## config.mk

```make
export PLATFORM = ihp-sg13g2
export DESIGN_NAME = key_matrix_scan
export DESIGN_NICKNAME = d
export VERILOG_FILES = /design/src/rtl/key_matrix_scan_pkg.sv /design/src/rtl/binary_decoder.sv /design/src/rtl/key_debounce_cell.sv /design/src/rtl/key_matrix_scan.sv
export SDC_FILE = /design/constraint.sdc
export NUM_CORES = 1
export LEC_CHECK = 0
export BUFFER_PORTS_ARGS = -buffer_cell sg13g2_buf_2
export CORE_MARGIN = 20
export CORE_UTILIZATION = 55
export DETAILED_ROUTE_END_ITERATION = 7
export GPL_ROUTABILITY_DRIVEN = 0
export PLACE_DENSITY = 0.79
export SYNTH_ARGS = -nofsm -noshare
export SYNTH_HDL_FRONTEND = slang
export SYNTH_SLANG_ARGS = --single-unit
export TNS_END_PERCENT = 5
```

## constraint.sdc

```tcl
create_clock -name clk -period 1.7 [get_ports clk]
set_clock_uncertainty 0.15 [all_clocks]
set_input_delay 0.17 -clock clk [delete_from_list [all_inputs] [get_ports clk]]
set_output_delay 0.17 -clock clk [all_outputs]
set_load 0.05 [all_outputs]
```

## src/rtl/key_matrix_scan_pkg.sv

```systemverilog
// Shared types for the key matrix scanner: scan FSM state encoding.
package key_matrix_scan_pkg;

  typedef enum logic [1:0] {
    ST_DWELL = 2'd0,
    ST_EVAL  = 2'd1,
    ST_EMIT  = 2'd2
  } scan_state_t;

endpackage

```

## src/rtl/binary_decoder.sv

```systemverilog
// Binary index to one-hot decoder.
module binary_decoder #(
  parameter int OUTPUTS = 4,
  parameter int WIDTH   = 2
) (
  input  logic [WIDTH-1:0]   i_sel,
  output logic [OUTPUTS-1:0] o_onehot
);

  genvar gi;
  generate
    for (gi = 0; gi < OUTPUTS; gi++) begin : g_out
      assign o_onehot[gi] = (i_sel == WIDTH'(gi));
    end
  endgenerate

endmodule

```

## src/rtl/key_debounce_cell.sv

```systemverilog
// One key's debouncer: a stable bit plus a count of consecutive samples that disagree with it.
module key_debounce_cell #(
  parameter int DEBOUNCE_SCANS = 4,
  parameter int DEBOUNCE_WIDTH = 3
) (
  input  logic clk,
  input  logic i_rst,
  input  logic i_en,
  input  logic i_sample,
  output logic o_stable,
  output logic o_flip
);

  logic                      r_stable;
  logic [DEBOUNCE_WIDTH-1:0] r_cnt;
  logic [DEBOUNCE_WIDTH-1:0] w_cnt_inc;
  logic                      w_differ;

  assign w_differ  = (i_sample != r_stable);
  assign w_cnt_inc = r_cnt + DEBOUNCE_WIDTH'(1);
  // Flip is combinational so the scanner can launch the event on the same evaluation cycle.
  assign o_flip    = i_en && w_differ && (w_cnt_inc == DEBOUNCE_WIDTH'(DEBOUNCE_SCANS));
  assign o_stable  = r_stable;

  always_ff @(posedge clk) begin
    if (i_rst) begin
      r_stable <= 1'b0;
      r_cnt    <= '0;
    end else if (i_en) begin
      if (!w_differ) begin
        r_cnt <= '0;
      end else if (o_flip) begin
        r_stable <= i_sample;
        r_cnt    <= '0;
      end else begin
        r_cnt <= w_cnt_inc;
      end
    end
  end

endmodule

```

## src/rtl/key_matrix_scan.sv

```systemverilog
// Row/column key matrix scanner: drives rows one-hot, synchronises and debounces columns,
// and reports press/release events over a valid/ready handshake.
import key_matrix_scan_pkg::*;

module key_matrix_scan #(
  parameter int NUM_ROWS          = 4,
  parameter int NUM_ROWS_WIDTH    = 2,
  parameter int NUM_COLS          = 4,
  parameter int NUM_COLS_WIDTH    = 2,
  parameter int CLOCK_DELAY       = 1000,
  parameter int CLOCK_DELAY_WIDTH = 10,
  parameter int DEBOUNCE_SCANS    = 4,
  parameter int DEBOUNCE_WIDTH    = 3
) (
  input  logic                         clk,
  input  logic                         i_rst,
  input  logic [NUM_COLS-1:0]          i_cols,
  input  logic                         i_evt_ready,
  output logic [NUM_ROWS-1:0]          o_rows,
  output logic                         o_evt_valid,
  output logic                         o_evt_press,
  output logic [NUM_ROWS_WIDTH-1:0]    o_evt_row,
  output logic [NUM_COLS_WIDTH-1:0]    o_evt_col,
  output logic [NUM_ROWS*NUM_COLS-1:0] o_keys
);

  localparam int NUM_KEYS = NUM_ROWS * NUM_COLS;
  localparam logic [CLOCK_DELAY_WIDTH-1:0] DWELL_LAST = CLOCK_DELAY_WIDTH'(CLOCK_DELAY - 1);

  scan_state_t                   r_state;
  logic [CLOCK_DELAY_WIDTH-1:0]  r_dwell_cnt;
  logic [NUM_ROWS_WIDTH-1:0]     r_row;
  logic [NUM_COLS_WIDTH-1:0]     r_col;
  logic [NUM_COLS-1:0]           r_sync1;
  logic [NUM_COLS-1:0]           r_sync2;
  logic [NUM_COLS-1:0]           r_sample;
  logic                          r_evt_valid;
  logic                          r_evt_press;
  logic [NUM_ROWS_WIDTH-1:0]     r_evt_row;
  logic [NUM_COLS_WIDTH-1:0]     r_evt_col;

  logic [NUM_KEYS-1:0]           w_eval_en;
  logic [NUM_KEYS-1:0]           w_flip;
  logic                          w_any_flip;
  logic                          w_sample_bit;
  logic                          w_last_col;
  logic [NUM_ROWS_WIDTH-1:0]     w_row_next;

  assign w_sample_bit = r_sample[r_col];
  assign w_any_flip   = |w_flip;
  assign w_last_col   = (r_col == NUM_COLS_WIDTH'(NUM_COLS - 1));
  assign w_row_next   = (r_row == NUM_ROWS_WIDTH'(NUM_ROWS - 1)) ? '0
                                                                 : r_row + NUM_ROWS_WIDTH'(1);

  binary_decoder #(
    .OUTPUTS (NUM_ROWS),
    .WIDTH   (NUM_ROWS_WIDTH)
  ) u_row_decoder (
    .i_sel    (r_row),
    .o_onehot (o_rows)
  );

  genvar gi;
  generate
    for (gi = 0; gi < NUM_KEYS; gi++) begin : g_key
      localparam int KEY_ROW = gi / NUM_COLS;
      localparam int KEY_COL = gi % NUM_COLS;

      // Only the key under the evaluation cursor may update its debouncer this cycle.
      assign w_eval_en[gi] = (r_state == ST_EVAL) &&
                             (r_row == NUM_ROWS_WIDTH'(KEY_ROW)) &&
                             (r_col == NUM_COLS_WIDTH'(KEY_COL));

      key_debounce_cell #(
        .DEBOUNCE_SCANS (DEBOUNCE_SCANS),
        .DEBOUNCE_WIDTH (DEBOUNCE_WIDTH)
      ) u_cell (
        .clk      (clk),
        .i_rst    (i_rst),
        .i_en     (w_eval_en[gi]),
        .i_sample (w_sample_bit),
        .o_stable (o_keys[gi]),
        .o_flip   (w_flip[gi])
      );
    end
  endgenerate

  always_ff @(posedge clk) begin
    if (i_rst) begin
      r_state     <= ST_DWELL;
      r_dwell_cnt <= '0;
      r_row       <= '0;
      r_col       <= '0;
      r_sync1     <= '0;
      r_sync2     <= '0;
      r_sample    <= '0;
      r_evt_valid <= 1'b0;
      r_evt_press <= 1'b0;
      r_evt_row   <= '0;
      r_evt_col   <= '0;
    end else begin
      r_sync1 <= i_cols;
      r_sync2 <= r_sync1;
      case (r_state)
        ST_DWELL: begin
          if (r_dwell_cnt == DWELL_LAST) begin
            r_dwell_cnt <= '0;
            r_sample    <= r_sync2;
            r_col       <= '0;
            r_state     <= ST_EVAL;
          end else begin
            r_dwell_cnt <= r_dwell_cnt + CLOCK_DELAY_WIDTH'(1);
          end
        end
        ST_EVAL: begin
          if (w_any_flip) begin
            r_evt_valid <= 1'b1;
            r_evt_press <= w_sample_bit;
            r_evt_row   <= r_row;
            r_evt_col   <= r_col;
            r_state     <= ST_EMIT;
          end else if (w_last_col) begin
            r_col   <= '0;
            r_row   <= w_row_next;
            r_state <= ST_DWELL;
          end else begin
            r_col <= r_col + NUM_COLS_WIDTH'(1);
          end
        end
        ST_EMIT: begin
          // The whole scan stalls here until the consumer takes the event.
          if (i_evt_ready) begin
            r_evt_valid <= 1'b0;
            if (w_last_col) begin
              r_col   <= '0;
              r_row   <= w_row_next;
              r_state <= ST_DWELL;
            end else begin
              r_col   <= r_col + NUM_COLS_WIDTH'(1);
              r_state <= ST_EVAL;
            end
          end
        end
        default: r_state <= ST_DWELL;
      endcase
    end
  end

  assign o_evt_valid = r_evt_valid;
  assign o_evt_press = r_evt_press;
  assign o_evt_row   = r_evt_row;
  assign o_evt_col   = r_evt_col;

endmodule

```

==> flow_summary.yaml <==
timing:
  rsz0062_at_grt: "yes"
  fmax_mhz: 527.2
  drv_fanout: 1
  finalSetupViolCount: 12
  fin_crit_sh_pct: 111.6
  finalHoldViolations: 0
  setup_slack_ns: -0.1968
  maxSlewHeadroom_pct: 86.62
  slew_viol_final: 0
  worst_slew_pin_slew_ns: 0.3354
  setup_tns_ns: -1.911
  post-route-min-period_ns: 1.897
finish:
  area_growth_pct: 19.75
  multi_input_area_um2: 4081
  antennaDiodeCount: 0
  fillCellCount: 819
  drive_gt1_share_pct: 9.259
  regArea_um2: 4803
  nNetsFinal: 805
cts:
  cts_inserted_buffers: 17
  max-clock-path-buffers: 2
  cts.sinks: 98
  clk_latency_ns: 0.34
  clkSlewWorstSetupHoldPaths_ns: 0.04
  htree_levels: 4
  root_buffer: "buf_4"
  cts_tree: "done"
power_and_ir_drop:
  power.density_nw_per_um2: 395.5
  p_total_mw: 4.551
  cellLeakagePower_nw: 396.3
  irDropWorstVdd_uv: 4444
global_routing:
  track_usage_pct: 7.988
  grt-ovfl-total: 0
  grt_pass1_wl_mm: 27.47
  antenna_found_initial: 0
  grt_pass1_vias: 4471
  grt_max_degree: 17
die:
  core_um2: 16960
  die_w_um: 172.2
  io_pins: 33
  nWellTaps: 0
  die_area_um2: 29640
  start_util_pct: 56.63
  rows: 34
  die_h_um: 172.2
min_path:
  hp-class: "flip-flop to flip-flop"
synthesis:
  netlist_instances: 606
  yosys.area.top_type: "dfrbpq_1"
  synth-seq-area-share_pct: 49.97
  yosys_warnings: 1
  synth.area.top_cells: "dfrbpq_1 (50%), a21oi_1 (7.0%), nor2_1 (4.3%)"
  synth_area_um2: 9607
  yosys_register_bits: 98
  synth_area_per_cell_um2: 15.85
  synth_top_cell_area_share_pct: 49.97
  synth_cell_type_count: 32
routing:
  via_per_inst: 5.552
  dr.first_iter.drc_count: 257
  wl_per_cell_um: 20.83
  dr.pass1.iters: 4
  vias: 4497
  ant_nets: 0
  wl_mm: 16.87
  remaining_drc_errors: 0
critical_path:
  crit_fanout: 4
  path_cells: "mux4_1 -> buf_4 -> buf_8 -> buf_4 -> xnor2_1 -> nor4_1 -> or2_1 -> nor4_2 -> buf_2 -> buf_2 -> nand3_1 -> mux2_1"
  critPathMaxStageDelay_ns: 0.22
  slowest_stage: "mux4_1"
  critPathTopFamily: "buffers and inverters"
  end_kind: "flip-flop"
  crit_buf_inv: 5
  arrival_ns: 1.96
  start_kind: "flip-flop"
  crit_required_ns: 1.77
  path_class: "flip-flop to flip-flop"
placed_design:
  dp_slack_ns: -0.2836
  dp_hpwl_mm: 13.12
  port-buffer-count: 32
run:
  max_cap_violations: 0
status:
  status: "finished, violations left"
  violations: "fanout limit, setup timing"
stage by stage:
step	hold slack [ns]	utilization [%]	instance area [µm²]	instances
6_report	0.1080	67.82	11510	810
5_1_grt	0.1206	67.82	11510	810
4_1_cts	0.1093	67.32	11420	806
3_5_place_dp	0.09833	63.83	10830	768
3_3_place_gp	0.09845	63.83	10830	768
2_1_floorplan	0.09636	-	10310	703
cell usage after synthesis:
cell      count
tiehi         1
mux4_1        1
buf_8         4
nand3_1      11
nor2b_1      24
and3_1        1
and2_1        3
buf_16        1
buf_4         3
a22oi_1       7
o21ai_1      22
xor2_1       17
a221oi_1      2
nor2_2        1
xnor2_1       9
mux2_1        9
dfrbpq_1     98
nand2_1      42
buf_2         5
a21o_1        6
nand4_1      12
nor2_1       57
nand2b_1     34
nor4_2        1
buf_1        42
nand3b_1     21
or2_1        10
inv_1        38
nor4_1       17
a21oi_1      74
or4_1         7
nor3_1       26
power breakdown:
group | internal, mW | switching [mW]
combinational | 0.0282 | 0.0551
clock | 0.735 | 0.597
sequential | 3.13 | 0.00513
logic make-up (layout without fill, tap and decap cells):
logic type             after synthesis  count (layout)  share of synthesized area, %
AO/OA/AOI/OAI                      111             111                         10.95
other                                1              98                       0.07555
multiplexers                        10              10                         2.096
flip-flops                          98              98                         49.97
XOR/XNOR                            26              26                         3.928
AND/OR/NAND/NOR                    267             267                         25.27
buffers and inverters               93             200                         7.706
path summary, 6_finish.rpt:
check / from / to / slack (ns) / cells after the start
min reg2reg: r_sync1[3]$_SDFF_PP0_ / r_sync2[3]$_SDFF_PP0_ / 0.11 / 1
max reg2reg: r_col[0]$_SDFFE_PP0P_ / r_row[0]$_SDFFE_PP0P_ / -0.20 / 12
max: r_col[0]$_SDFFE_PP0P_ / r_row[0]$_SDFFE_PP0P_ / -0.20 / 12
min: r_sync1[3]$_SDFF_PP0_ / r_sync2[3]$_SDFF_PP0_ / 0.11 / 1
timing repair:
| item | 4_1_cts | 5_1_grt |
|---|---|---|
| cloned | 0 | 0 |
| hold buffers | 6 | 0 |
| setup endpoints to repair | 12 | 12 |
| resized for setup | 4 | 6 |
| setup buffers | 2 | 4 |
| pin swaps | 2 | 2 |
| hold endpoints to repair | 13 | 0 |
cells in the final DEF (no fill, tap or decap), drive strengths merged:
cell         instances
nor2b               24
buf                142
a22oi                7
o21ai               22
mux4                 1
xor2                17
or4                  7
or2                 10
inv                 52
dlygate4sd3          6
and2                 3
xnor2                9
a21o                 6
and3                 1
nor3                26
a221oi               2
nand3b              21
nand2b              34
dfrbpq              98
tiehi               98
mux2                 9
nand3               11
nand4               12
nand2               42
nor4                18
a21oi               74
nor2                58
metal layers:
| layer | GRT usage (%) | up-vias | wire length, µm |
|---|---|---|---|
| Metal3 | 11.34 | 111 | 6425 |
| Metal2 | 21.48 | 1972 | 9789 |
| Metal5 | 0 | - | 0 |
| Metal4 | 0.3575 | 0 | 658 |
| Metal1 | - | 2414 | - |
state kept, by name, indices dropped and copies added (netlist names):
name / count
r_dwell_cnt: 10
o_evt_valid: 1
r_sync1: 4
o_evt_row: 2
o_evt_col: 2
r_sync2: 4
r_state: 2
r_col: 2
r_sample: 4
o_evt_press: 1
g_key.u_cell.r_cnt: 48
r_row: 2
g_key.u_cell.o_stable: 16
area by class of cell:
| class | count | share of cell area (%) |
|---|---|---|
| repair buffers | 131 | 10.74 |
| tie cells | 98 | 6.182 |
| inverters | 38 | 1.798 |
| flip-flops and latches | 98 | 41.74 |
| clock buffers | 17 | 3.406 |
| clock inverters | 14 | 0.6624 |
| multi-input cells | 414 | 35.47 |
Note: power is estimated with default switching activity, not from simulation.
